<file path="src/rtl/cpu_pkg.sv">
// Shared CPU types and constants.
// Holds the instruction/address widths, the sequential PC increment, and the
// fetch_entry_t record that fetch hands to decode (pc + instruction word).
package cpu_pkg;

    localparam int unsigned INSTR_W = 32;
    localparam int unsigned ADDR_W  = 64;

    localparam logic [ADDR_W-1:0] PC_STEP = 64'd4;

    typedef struct packed {
        logic [ADDR_W-1:0]  pc;
        logic [INSTR_W-1:0] instr;
    } fetch_entry_t;

endpackage

</file>
<file path="src/rtl/fetch_fifo.sv">
// Small circular buffer of fetched instructions.
// Ports:
//   clk, rst_n  clock and asynchronous active-low reset
//   push        write push_data at the tail
//   pop         drop the head entry (ignored when empty)
//   flush       discard every entry; wins over push and pop
//   push_data   entry to write
//   head        entry at the head (registered storage, no input bypass)
//   count       number of valid entries, 0..DEPTH
module fetch_fifo
    import cpu_pkg::*;
#(
    parameter int unsigned DEPTH = 4,
    localparam int unsigned PTR_W = $clog2(DEPTH),
    localparam int unsigned CNT_W = PTR_W + 1
) (
    input  logic             clk,
    input  logic             rst_n,
    input  logic             push,
    input  logic             pop,
    input  logic             flush,
    input  fetch_entry_t     push_data,
    output fetch_entry_t     head,
    output logic [CNT_W-1:0] count
);

    localparam logic [CNT_W-1:0] FULL = CNT_W'(DEPTH);

    fetch_entry_t     mem_q [DEPTH];
    logic [PTR_W-1:0] wr_ptr_q, wr_ptr_d;
    logic [PTR_W-1:0] rd_ptr_q, rd_ptr_d;
    logic [CNT_W-1:0] count_q, count_d;
    logic             do_push;
    logic             do_pop;

    assign do_push = push & ~flush;
    assign do_pop  = pop & ~flush & (count_q != '0);

    always_comb begin
        wr_ptr_d = wr_ptr_q;
        rd_ptr_d = rd_ptr_q;
        count_d  = count_q;
        if (flush) begin
            wr_ptr_d = '0;
            rd_ptr_d = '0;
            count_d  = '0;
        end else begin
            // DEPTH is a power of two, so pointer overflow is the wrap.
            if (do_push) wr_ptr_d = wr_ptr_q + PTR_W'(1);
            if (do_pop)  rd_ptr_d = rd_ptr_q + PTR_W'(1);
            if (do_push && !do_pop) begin
                count_d = count_q + CNT_W'(1);
            end else if (!do_push && do_pop) begin
                count_d = count_q - CNT_W'(1);
            end
        end
    end

    always_ff @(posedge clk or negedge rst_n) begin
        if (!rst_n) begin
            wr_ptr_q <= '0;
            rd_ptr_q <= '0;
            count_q  <= '0;
        end else begin
            wr_ptr_q <= wr_ptr_d;
            rd_ptr_q <= rd_ptr_d;
            count_q  <= count_d;
        end
    end

    // Storage is reset so the head reads as zero out of reset.
    always_ff @(posedge clk or negedge rst_n) begin
        if (!rst_n) begin
            for (int i = 0; i < int'(DEPTH); i++) begin
                mem_q[i] <= '0;
            end
        end else if (do_push) begin
            mem_q[wr_ptr_q] <= push_data;
        end
    end

    assign head  = mem_q[rd_ptr_q];
    assign count = count_q;

    // The fetch credit check must make this unreachable.
    a_no_overflow: assert property (
        @(posedge clk) disable iff (!rst_n) !(push && (count_q == FULL))
    );

endmodule

</file>
<file path="src/rtl/fetch_stage.sv">
// Instruction-fetch front end.
// Owns the PC, issues one sequential read per cycle to a 1-cycle-latency
// instruction memory while queue credits remain, buffers returned words with
// their PCs and hands them to decode over valid/ready. A redirect flushes all
// buffered and in-flight words and restarts fetch at the new PC.
// Ports:
//   clk, reset                  clock, asynchronous active-low reset
//   imem_req, imem_addr         read request and word-aligned byte address
//   imem_rdata                  read data, valid the cycle after imem_req
//   out_valid, out_ready        handshake toward decode
//   out_instr, out_pc           head entry (registered)
//   redirect_valid, redirect_pc taken-branch restart request and target
module fetch_stage
    import cpu_pkg::*;
#(
    parameter int unsigned       DEPTH    = 4,
    parameter logic [ADDR_W-1:0] RESET_PC = '0
) (
    input  logic               clk,
    input  logic               reset,
    output logic               imem_req,
    output logic [ADDR_W-1:0]  imem_addr,
    input  logic [INSTR_W-1:0] imem_rdata,
    output logic               out_valid,
    input  logic               out_ready,
    output logic [INSTR_W-1:0] out_instr,
    output logic [ADDR_W-1:0]  out_pc,
    input  logic               redirect_valid,
    input  logic [ADDR_W-1:0]  redirect_pc
);

    localparam int unsigned      CNT_W   = $clog2(DEPTH) + 1;
    localparam logic [CNT_W:0]   DEPTH_C = (CNT_W + 1)'(DEPTH);

    logic [ADDR_W-1:0] pc_q, pc_d;
    logic [ADDR_W-1:0] inflight_pc_q, inflight_pc_d;
    logic              inflight_q, inflight_d;
    logic [CNT_W-1:0]  count;
    logic [CNT_W:0]    outstanding;
    logic              issue;
    logic              push;
    logic              pop;
    fetch_entry_t      push_entry;
    fetch_entry_t      head;

    // Every word in the queue or in flight holds a credit; issue only while
    // one is free so a response always has a slot.
    assign outstanding = {1'b0, count} + {{CNT_W{1'b0}}, inflight_q};
    // Gating with reset drops the request as soon as reset asserts.
    assign issue       = reset & ~redirect_valid & (outstanding < DEPTH_C);

    assign push       = inflight_q & ~redirect_valid;
    assign pop        = out_valid & out_ready & ~redirect_valid;
    assign push_entry = '{pc: inflight_pc_q, instr: imem_rdata};

    always_comb begin
        pc_d          = pc_q;
        inflight_d    = 1'b0;
        inflight_pc_d = inflight_pc_q;
        if (redirect_valid) begin
            pc_d = {redirect_pc[ADDR_W-1:2], 2'b00};
        end else if (issue) begin
            pc_d          = pc_q + PC_STEP;
            inflight_d    = 1'b1;
            inflight_pc_d = pc_q;
        end
    end

    always_ff @(posedge clk or negedge reset) begin
        if (!reset) begin
            pc_q          <= RESET_PC;
            inflight_q    <= 1'b0;
            inflight_pc_q <= '0;
        end else begin
            pc_q          <= pc_d;
            inflight_q    <= inflight_d;
            inflight_pc_q <= inflight_pc_d;
        end
    end

    fetch_fifo #(
        .DEPTH (DEPTH)
    ) u_fifo (
        .clk       (clk),
        .rst_n     (reset),
        .push      (push),
        .pop       (pop),
        .flush     (redirect_valid),
        .push_data (push_entry),
        .head      (head),
        .count     (count)
    );

    assign imem_req  = issue;
    assign imem_addr = pc_q;
    assign out_valid = (count != '0);
    assign out_instr = head.instr;
    assign out_pc    = head.pc;

endmodule

</file>
<file path="config.mk">
export PLATFORM = asap7
export DESIGN_NAME = fetch_stage
export DESIGN_NICKNAME = d
export VERILOG_FILES = /design/src/rtl/cpu_pkg.sv /design/src/rtl/fetch_fifo.sv /design/src/rtl/fetch_stage.sv
export SDC_FILE = /design/constraint.sdc
export NUM_CORES = 1
export LEC_CHECK = 0
export CAP_MARGIN = 0
export CORE_MARGIN = 1.2
export CORE_UTILIZATION = 45
export CORNER = TC
export DETAILED_ROUTE_END_ITERATION = 12
export DONT_BUFFER_PORTS = 1
export HOLD_SLACK_MARGIN = 12.0
export PLACE_DENSITY = 0.63
export RECOVER_POWER = 50
export SLEW_MARGIN = 25
export SYNTH_ARGS = -nofsm -noshare
export SYNTH_HDL_FRONTEND = slang
export SYNTH_SLANG_ARGS = --single-unit
</file>
<file path="constraint.sdc">
# times in ps, capacitances in fF
create_clock -name clk -period 367 [get_ports clk]
set_input_delay 18.35 -clock clk [delete_from_list [all_inputs] [get_ports clk]]
set_output_delay 18.35 -clock clk [all_outputs]
set_load 5 [all_outputs]
</file>
# Yosys cells after proc, flatten, opt, wreduce, memory -nomap -nowiden
# Cells that the tools add are included.
# word_totals
word_cells,63
in_bits,100
mem_bits_rw,0
mem_count,0
output_inout_bits,162
rom_bits,0
latchBits,0
reg_bits,520
# classes
div_mod_pow,0
order_cmp,4
eq_ne,0
bitwise_logic,11
n_shift,0
addsub,6
mul,0
n_reduce_logical,11
n_mux,17
# op_table
op,count
384-bit bitwise mux,1
96-bit 2-to-1 mux,3
96-bit binary-select mux with 2-bit select,1
96-bit demux with 2-bit select,1
64-bit 2-to-1 mux,2
"64-bit by 3-bit adder with 64-bit output, second input constant",1
3-bit 2-to-1 mux,3
1-bit bitwise AND,8
2-bit 2-to-1 mux,4
"3-bit >= comparator, second input constant",2
2-bit NOT with 3-bit output,2
2-bit nonzero test,3
3-bit nonzero test,2
"2-bit by 1-bit adder with 2-bit output, second input constant",2
3-bit by 1-bit adder with 4-bit output,1
"4-bit by 3-bit less-than comparator with 1-bit output, second input constant",1
"3-bit by 1-bit adder with 3-bit output, second input constant",1
1-bit logical AND,3
"3-bit by 1-bit less-than comparator with 1-bit output, second input constant",1
"3-bit by 1-bit subtractor with 3-bit output, second input constant",1
1-bit logical NOT,2
1-bit 2-to-1 mux,2
2-bit AND reduction,1
1-bit NOT,1

# Depth between registers and ports, before layout
# Gate-level depths: netlist (run 1).
# depth
ltp_word,9
depth_mapped,9
mapped_depth_nobuf,6

# By module
# A second synthesis (run 1) with hierarchy kept.
# hier_totals
cells_unflattened,2737
area_unflattened_um2,394.841
# modules_own_cells
mod,cells_per_inst,area_each_um2,seq_area_each_um2,instances
fetch_fifo,1929,285.141,148.220,1
fetch_stage,808,109.700,47.385,1

# Least setup slack after synthesis (run 1)
# Ideal clock, no wire load.
# synth_timing
path_kind,register -> register
startpoint,"reg pc_q[2], in the netlist imem_addr[2]"
endpoint,"reg pc_q[40], in the netlist imem_addr[40]"
path_stages_with_launch,9
n_path_buf,2
required_ps,358.4
setup_ps,8.6
synth_period_minus_slack_ps,351.5
arrival_time_ps,342.9
slack_ps,15.5
path_cell_list,DFFASRHQNx1 > OR4x1 > BUFx6f > OR4x1 > BUFx6f > OR3x2 > OR5x1 > XNOR2x1 > AO221x2
# synth_via
elab_chain_len,3
# synth_lines
item,line_no,text
start: declaration,fetch_stage.sv:35,"logic [ADDR_W-1:0] pc_q, pc_d;"
start signal: assignment,fetch_stage.sv:75,pc_q <= pc_d;
64-bit by 3-bit adder with 64-bit output,fetch_stage.sv:63,pc_d = pc_q + PC_STEP;
64-bit 2-to-1 mux,fetch_stage.sv:62,end else if (issue) begin
64-bit 2-to-1 mux,fetch_stage.sv:60,if (redirect_valid) begin
# No other way between the ends. The select of a mux whose other input is x is not followed.
# A chain may end at the register's enable or synchronous reset.

# Worst setup path after layout (run 1)
# layout_timing
startpoint,"reg u_fifo.count_q[0], in the netlist u_fifo.count[0]"
endpoint,"reg pc_q[61], in the netlist imem_addr[61]"
# layout_via
elab_chain_len,4
# layout_lines
item,line_no,text
start: declaration,fetch_fifo.sv:32,"logic [CNT_W-1:0] count_q, count_d;"
start signal: assignment,fetch_fifo.sv:67,count_q <= count_d;
3-bit by 1-bit adder with 4-bit output,fetch_stage.sv:48,"assign outstanding = {1'b0, count} + {{CNT_W{1'b0}}, inflight_q};"
4-bit by 3-bit less-than comparator with 1-bit output,fetch_stage.sv:50,assign issue = reset & ~redirect_valid & (outstanding < DEPTH_C);
1-bit bitwise AND,fetch_stage.sv:50,
2-bit nonzero test (no line),n/a,
# No other way between the ends.

==> metrics.cfg, run 1 <==
[timing]
finalClockSkew_ps=15.2
postLayoutSetupSlackWorst_ps=-6.33
fin_crit_sh=1.02
tightest_slew_ps=367
period_needed_ps=373
hold_viol=0
finalMaxSlewViolations=45
slew_headroom=-0.145
fmax_mhz=2680
whs_ps=10.6
rsz0062_at_grt=yes
setup_viol=14

[status]
status=finished with violations
violations=max-slew violations, negative setup slack

[floorplanning]
pin_count=262
rows=107
die_area_um2=999
die_x_um=31.6
core_um2=842
die_h_um=31.6
start_util=0.456

[pwr]
peakVddDrop_v=0.00638
p_sw_frac=0.368
total_switching_power_uw=1970
power_density_nw_per_um2=11200
p_int_uw=3380
leakage_uw=0.369
seqPwrFrac=0.389
power_frac_clock=0.235
pwr-share-comb=0.376

[clocking]
numCtsBuffers=29
clkTransAtPathRegs_ps=17
root_buffer=BUFx8
clockBufferDepth=3
cts_tree=done
cts_num_sinks=508
clkLatencyLatePin_ps=108
htreeDepth=1

[synthesis]
synthDistinctLibCells=35
async_flop_share=1.00
synth-seq-area-share=0.502
synth_area_um2=384
syn_avg_cell_area_um2=0.143
synth_commonest_cells=DFFASRHQNx1 (508), AO21x1 (379), INVx1 (278)
synth_area_leaders=DFFASRHQNx1 (50%), AO21x1 (8.6%), NAND2x1 (6.2%)
ys_ff_latch=508
yosysWarnings=1
postSynthCellCount=2690
yosysTopAreaCell=DFFASRHQNx1
synth_ff_type=DFFASRHQNx1
synth_top_area_share=0.502
synth_most_common_cell=DFFASRHQNx1

[worst_setup_path]
worstSetupEndpointType=register
rr_endpoint=imem_addr[61]
cp_data_arrival_time_ps=469
path_class=reg2reg
cp_max_fo=27
cp.required_ps=463
crit_path_start_kind=register
rr_startpoint=u_fifo.count[0]
rrSetupSlack_ps=-6
reg2reg_depth=9

[cells_and_area]
drive_above_1_share=0.380
area_growth_pct=24.7
multi_input_area_um2=167
final_area_um2=478
antenna_cells=0
fillerInstances=4162
regArea_um2=193
nets=3872

[global_route]
overflow=0
grtUsageTotal=0.117
grt_pass1_wl_um=15100
grt_pass1_vias=26600
grt_start_max_net_pins=120

[placed_design]
gp_congestion=0.574
numPortBuffers=0
place_area_um2=410
dpl.hpwl_um=6090
post-place-ws_ps=13.0

[min_path]
min_path_type=in2async

[detailed_routing]
first_pass_iters=5
wl_per_cell_um=2.56
drc=0
vias_per_cell=7.44
drt_iter0_drc=886
totalWireLength_um=10400
drtAntennaViolNets=0
vias=30200

[job]
cap_violations=0

==> cell usage in the layout, fill, tap and decap left out, drive strengths merged, types with 2 or more instances in the layout <==
cell type	count
OR5	12
AO21	379
AOI21	140
BUF	775
OA211	94
OA21	182
TIELO	4
AOI211	3
NAND2	274
OR2	26
AO221	13
NOR2	189
XOR2	3
AND3	12
TIEHI	508
DFFASRHQN	508
INV	289
AO222	7
XNOR2	13
OAI21	11
NOR3	2
OR3	47
AND4	7
OR4	48
AND2	215
AO32	28
NAND3	2
==> critical path, cell delays in order, from the launching register on <==
cell and delay [ps]:
DFFASRHQNx1 62, OR3x1 50, NAND3x1 43, INVx2 15, BUFx2 53, AND2x2 46, AO32x1 31, BUFx2 20
AO21x1 21, BUFx2 18
==> routing by layer <==
metal / GRT usage / up-vias / routed length, µm
M1: - / 10500 / -
M5: 0.0154 / 4 / 203
M3: 0.249 / 2332 / 5300
M4: 0.0371 / 236 / 1350
M2: 0.269 / 17100 / 3530
M7: 0 / - / 0
M6: 0 / 0 / 1
==> registers in the layout (all words and copies together) (netlist names) <==
register         count
u_fifo.count         3
u_fifo.mem_q       376
u_fifo.wr_ptr_q      2
u_fifo.rd_ptr_q      2
inflight_q           1
inflight_pc_q       62
imem_addr           62
==> stage by stage <==
stage / instances / power, µW / util / setup TNS [ps]
after global placement: 3356 / 3680 / 0.487 / 0
after global routing: 4062 / 5500 / 0.568 / -681
after CTS: 4014 / 5150 / 0.556 / -3.64
after floorplan: 3200 / 3450 / - / 0
final: 4062 / 5340 / 0.568 / -23.4
after detailed placement: 3356 / 3700 / 0.487 / 0
==> worst max-delay path by stage <==
stage	startpoint	to	slack [ps]	cells past startpoint
floorplan	imem_addr[2]	imem_addr[40]	15	8
global placement	imem_addr[6]	imem_addr[40]	17	7
detailed placement	imem_addr[6]	imem_addr[40]	13	7
CTS	u_fifo.rd_ptr_q[0]	out_pc[59]	-1	5
global route	u_fifo.rd_ptr_q[0]	out_instr[17]	-18	6
finish	u_fifo.count[0]	imem_addr[61]	-6	9
==> cell type report <==
| class | count | area share |
|---|---|---|
| repair buffers | 734 | 0.133 |
| well taps | 268 | 0.0163 |
| clock inverters | 12 | 0.00293 |
| tie cells | 512 | 0.0468 |
| inverters | 278 | 0.0255 |
| clock buffers | 41 | 0.0231 |
| flip-flops and latches | 508 | 0.402 |
| multi-input cells | 1709 | 0.349 |
==> power by group through the flow <==
| stage | registers, µW | clock network, µW | logic (µW) |
|---|---|---|---|
| 4_1_cts | 2080 | 1260 | 1810 |
| 3_3_place_gp | 2100 | 0 | 1570 |
| 2_1_floorplan | 2080 | 0 | 1370 |
| 5_1_grt | 2100 | 1310 | 2090 |
| 6_report | 2080 | 1260 | 2010 |
| 3_5_place_dp | 2110 | 0 | 1590 |
==> repair_timing <==
| item | in CTS | in global routing |
|---|---|---|
| hold endpoints to repair | 498 | 18 |
| hold buffers | 599 | 5 |
| pin swaps | 0 | 45 |
| cloned | 2 | 22 |
| setup buffers | 4 | 17 |
| endpoints found under the setup margin | 93 | 101 |
==> kinds of logic after synthesis <==
| family | after synthesis | share of synthesized area |
|---|---|---|
| other | 2 | 0.000228 |
| buffers and inverters | 471 | 0.0688 |
| AND/OR/NAND/NOR | 834 | 0.194 |
| flip-flops | 508 | 0.502 |
| XOR/XNOR | 16 | 0.00672 |
| AO/OA/AOI/OAI | 859 | 0.228 |
No activity file was read; power rests on OpenSTA's default activity.
==> inputs of run 2 (changes only) <==
--- a/config.mk
+++ b/config.mk
@@ -6,13 +6,13 @@
 export NUM_CORES = 1
 export LEC_CHECK = 0
 export CAP_MARGIN = 0
-export CORE_MARGIN = 1.2
-export CORE_UTILIZATION = 45
+export CORE_MARGIN = 1
+export CORE_UTILIZATION = 41
 export CORNER = TC
 export DETAILED_ROUTE_END_ITERATION = 12
 export DONT_BUFFER_PORTS = 1
 export HOLD_SLACK_MARGIN = 12.0
-export PLACE_DENSITY = 0.63
+export PLACE_DENSITY = 0.59
 export RECOVER_POWER = 50
 export SLEW_MARGIN = 25
 export SYNTH_ARGS = -nofsm -noshare
==> constraint.sdc (replaced) <==
# times in ps, capacitances in fF
create_clock -name clk -period 440 [get_ports clk]
set_input_delay 22 -clock clk [delete_from_list [all_inputs] [get_ports clk]]
set_output_delay 22 -clock clk [all_outputs]
set_load 5 [all_outputs]
==> run 2 against run 1 <==
Effect of this change:
- the run ends with max-capacitance violations, max-slew violations unresolved
- critical path depth decreased by 3
- global-route usage decreased by 0.85 points
- critical path type is now reg2out
- clock power fell by 18%
- via count shrank 3.7%
- total power decreased by 21%
- sequential share of layout area grew 1.4 points
==> metrics.cfg, run 2 (synthesized netlist as in run 1, its figures left out) <==
[status]
status=finished with violations
violations=max-capacitance violations, max-slew violations

[timing]
finalClockSkew_ps=11.8
slew_headroom=-0.587
tightest_slew_ps=508
fin_crit_sh=0.998
rsz0062_at_grt=no
finalMaxSlewViolations=333
setup_viol=0
fmax_mhz=2280
fin_setup_tns_ps=0
period_needed_ps=439
hold_viol=0

[cells_and_area]
layout_commonest_cell=BUFx2
area_growth_pct=20.3
nets=3762
antenna_cells=0
drive_above_1_share=0.332
largest_register_ffs=376
layout_common_cells=BUFx2 (587), DFFASRHQNx1 (508), TIEHIx1 (508)
final_area_um2=462
fin_util=0.495
top_register=u_fifo.mem_q

[global_route]
gr-max-usage-layer=M2
gr-usage-m2=0.249
grt_pass1_wl_um=14900
grtUsageTotal=0.109
grt_util_m4=0.0353
grt_pass1_vias=26200
use_m3=0.232
grt_start_max_net_pins=178
overflow=0

[worst_setup_path]
rrSetupSlack_ps=8
crit_path_start_kind=register
worstSetupEndpointType=primary output
rr_startpoint=imem_addr[2]
path_class=reg2out
critical_path.top_delay_family=buffers and inverters
worstPathCellList=BUFx10 -> BUFx24 -> BUFx24 -> NAND2x1 -> OA211x2 -> AO21x1
reg2reg_depth=9
cp_num_buf_inv=3
cp.required_ps=418
cp_slowest_cell=DFFASRHQNx1
critPathMaxStageDelay_ps=65
rr_endpoint=imem_addr[42]
cp_max_fo=79
cp_data_arrival_time_ps=417
cp_common_cell=BUFx24

[detailed_routing]
drtAntennaViolNets=0
wl_per_cell_um=2.50
first_pass_iters=6
vias_per_cell=7.34
totalWireLength_um=9910
drc=0
drt_iter0_drc=665
vias=29100

[floorplanning]
pin_count=262
die_area_um2=1060
start_util=0.412
core_um2=933
rows=113
die_h_um=32.6
die_x_um=32.6

[pwr]
peakVddDrop_v=0.00363
power_uw=4250
pwr-share-comb=0.346
power_frac_clock=0.243
p_sw_frac=0.373
power_density_nw_per_um2=9190
seqPwrFrac=0.411
total_switching_power_uw=1580
p_int_uw=2660
leakage_uw=0.336

[clocking]
cts_num_sinks=508
clkTransAtPathRegs_ps=19
root_buffer=BUFx8
cts_tree=done
htreeDepth=1
cts_setup_buffers=0
clockBufferDepth=3
clkLatencyLatePin_ps=106
numCtsBuffers=29

[min_path]
hold_depth=6
min-delay-start=redirect_pc[63]
min_path_type=in2reg
hold_end=imem_addr[63]

[job]
cap_violations=1

[placed_design]
dpl.hpwl_um=6000
numPortBuffers=0
gp_congestion=0.573
place_area_um2=406

## run 2: per-layer routing
layer	wire length, µm	vias to the layer above	share of wire
M4	1200	208	0.12
M6	0	0	0
M2	3500	16600	0.35
M3	5030	1991	0.51
M5	176	0	0.018
M7	0	-	0
M1	-	10300	-
## run 2: worst max-delay path by stage
| stage | start | end | slack, ps | cells after the start |
|---|---|---|---|---|
| after global placement | imem_addr[2] | imem_addr[40] | 46 | 6 |
| after CTS | imem_addr[2] | imem_addr[42] | 7 | 9 |
| after detailed placement | imem_addr[2] | imem_addr[40] | 42 | 6 |
| final | u_fifo.rd_ptr_q[0] | out_pc[7] | 1 | 6 |
| after global routing | imem_addr[2] | imem_addr[42] | 3 | 9 |
| after floorplan | imem_addr[2] | imem_addr[40] | 88 | 8 |
## run 2: what timing repair did
action	CTS	global route
endpoints found under the hold margin	328	13
setup endpoints to repair	0	21
hold buffers	576	1
## run 2: power groups by stage
stage                     Sequential (µW)  Clock (µW)  Combinational, µW
final                                1740        1030               1470
after global routing                 1760        1080               1540
after CTS                            1740        1040               1450
after detailed placement             1770           0               1290
after global placement               1770           0               1280
after floorplan                      1740           0               1150
## run 2: per-stage QoR
step                cells  setup WS (ps)  hold slack, ps
detailed placement   3330           42.2            30.3
global route         3967           3.48            13.2
finish               3967          0.959            16.6
CTS                  3959           6.78            12.1
global placement     3330           45.8            26.0
floorplan            3200           88.5           0.837
## run 2: area by class of cell
type	instances	area, µm²
Clock buffer	41	10.8
Clock inverter	12	1.59
Fill cell	4665	471
Inverter	278	12.2
Multi-Input combinational cell	1709	165
Sequential cell	508	193
Tap cell	283	8.25
Tie cell	512	22.4
Timing Repair Buffer	624	49.3
## run 2: tightest hold or removal path, delay by kind of cell
kind,cells,cell delay [ps]
and+or+nand+nor,2,32
buffers and inverters,4,64
==> inputs of run 3 (changes only) <==
--- a/config.mk
+++ b/config.mk
@@ -5,6 +5,7 @@
 export SDC_FILE = /design/constraint.sdc
 export NUM_CORES = 1
 export LEC_CHECK = 0
+export ABC_AREA = 1
 export CAP_MARGIN = 0
 export CORE_MARGIN = 1
 export CORE_UTILIZATION = 41
==> run 3 against run 2 <==
Effect of this change:
- largest power group is now combinational cells
- the run still ends with max-capacitance violations, max-slew violations unresolved
- largest cell class unchanged
- via count rose by 1.2%
- setup slack improved by 12 ps
- total power is 27% higher
- sequential share of layout area decreased by 1.6 points
==> metrics.cfg, run 3 <==
[detailed_routing]
drc=0
drtAntennaViolNets=0
vias=29500
totalWireLength_um=10200
wl_per_cell_um=2.44
vias_per_cell=7.07
drt_iter0_drc=598
first_pass_iters=4

[synthesis]
syn_avg_cell_area_um2=0.141
synth-seq-area-share=0.487
ys_ff_latch=508
synth_ff_type=DFFASRHQNx1
async_flop_share=1.00
yosysWarnings=1
synth_area_um2=395
postSynthCellCount=2798
synth_top_area_share=0.487
synthDistinctLibCells=28
synth_most_common_cell=AO21x1
yosysTopAreaCell=DFFASRHQNx1
synth_area_leaders=DFFASRHQNx1 (49%), AO21x1 (18%), NOR2x1 (12%)
synth_commonest_cells=AO21x1 (818), NOR2x1 (547), DFFASRHQNx1 (508)

[job]
cap_violations=1

[global_route]
grt_pass1_vias=27200
grtUsageTotal=0.111
overflow=0
grt_pass1_wl_um=15400
grt_start_max_net_pins=192

[status]
status=finished with violations
violations=max-capacitance violations, max-slew violations

[clocking]
clockBufferDepth=3
root_buffer=BUFx8
numCtsBuffers=29
clkTransAtPathRegs_ps=23
clkLatencyLatePin_ps=106
htreeDepth=1
cts_tree=done
cts_num_sinks=508

[worst_setup_path]
cp_slowest_cell=DFFASRHQNx1
critPathMaxStageDelay_ps=73
crit_path_start_kind=register
path_class=reg2out
cp.required_ps=418
worstSetupEndpointType=primary output
cp_common_cell=AO21x1
worstPathCellList=INVx4 -> BUFx6f -> AO21x1 -> AO21x1 -> NAND2x1
cp_data_arrival_time_ps=405
cp_max_fo=49

[timing]
whs_ps=16.7
rsz0062_at_grt=yes
finalClockSkew_ps=14.2
setup_viol=0
fmax_mhz=2340
postLayoutSetupSlackWorst_ps=12.9
period_needed_ps=427
fin_crit_sh=0.971
fin_setup_tns_ps=0
finalMaxSlewViolations=189
tightest_slew_ps=532
slew_headroom=-0.661
hold_viol=0

[placed_design]
dpl.hpwl_um=6490
post-place-ws_ps=1.01
place_area_um2=420
numPortBuffers=0
gp_congestion=0.611

[cells_and_area]
nets=3965
largest_register_ffs=376
drive_above_1_share=0.229
final_area_um2=480
layout_commonest_cell=AO21x1
layout_common_cells=AO21x1 (818), BUFx2 (654), NOR2x1 (547)
fillerInstances=4711
top_register=u_fifo.mem_q
antenna_cells=0
area_growth_pct=21.4

[floorplanning]
start_util=0.414
rows=114
die_h_um=33.1
die_area_um2=1090
die_x_um=33.1
core_um2=954
pin_count=262

[pwr]
leakage_uw=0.327
peakVddDrop_v=0.00452
power_uw=5400
power_density_nw_per_um2=11300

[min_path]
min_path_type=in2reg

-- run 3: changes by cell type after synthesis, sizes merged, moves of 100 or more --
cell and delta:
AO21 +439, NOR2 +364, OA21 -176, AND2 -143, AOI21 -125, INV -100
-- run 3: power breakdown --
part           internal (µW)  leakage (µW)  switching (µW)
clock network            519        0.0176             492
logic                    952         0.215            1250
registers               1850        0.0940             337
total                   3330         0.327            2080
-- run 3: worst max-delay path, delay by kind of cell, from the launching register on --
kind | cells | cell delay (ps)
AO/OA/AOI/OAI | 2 | 66
buffers and inverters | 2 | 84
flip-flops | 1 | 73
AND/OR/NAND/NOR | 1 | 32
-- run 3: final timing paths --
kind,start,endpoint,slack [ps],cells after the start
worst max-delay path,u_fifo.rd_ptr_q[0],out_pc[12],13,5
min in group asynchronous,reset,u_fifo.mem_q[230],38,7
max in group asynchronous,reset,imem_addr[24],28,9
worst min-delay path,redirect_pc[51],imem_addr[51],17,8
worst max register to register,imem_addr[2],imem_addr[32],62,8
worst min register to register,inflight_pc_q[49],inflight_pc_q[49],56,1
-- run 3: layout make-up --
| type | instances | area, µm² | share of cell area |
|---|---|---|---|
| clock buffer | 41 | 10.7 | 0.0223 |
| clock inverter | 10 | 1.11 | 0.00231 |
| inverter | 178 | 7.89 | 0.0164 |
| multi-input combinational | 1928 | 181 | 0.378 |
| sequential | 508 | 193 | 0.401 |
| tap | 286 | 8.34 | 0.0174 |
| tie | 512 | 22.4 | 0.0467 |
| timing repair buffer | 708 | 55.6 | 0.116 |
-- run 3: cell families (layout without fill, tap and decap cells) --
logic type,count (synthesis),after routing,synth area share
and+or+nand+nor,940,940,0.220
DFF,508,508,0.487
other,2,512,0.000221
AOI/OAI and AO/OA,958,958,0.226
xor gates and xnor gates,30,30,0.0122
buffers and inverters,360,937,0.0544
-- run 3: routing by layer --
layer  vias up  GRT usage  wire length, µm
M4         215     0.0294             1090
M2       16700      0.258             3720
M1       10800          -                -
M6           2          0                0
M3        1832      0.233             5080
M5           4     0.0196              304
M7           -          0                0
-- run 3: timing repair --
action / 4_1_cts / 5_1_grt
setup endpoints to repair: 0 / 8
hold buffers: 645 / 0
hold endpoints to repair: 517 / 0
setup buffers: 0 / 0
-- run 3: metrics by stage --
| step | util | std cells |
|---|---|---|
| after floorplan | - | 3308 |
| after global placement | 0.440 | 3468 |
| after detailed placement | 0.440 | 3468 |
| after CTS | 0.502 | 4164 |
| after global routing | 0.503 | 4171 |
| final | 0.503 | 4171 |
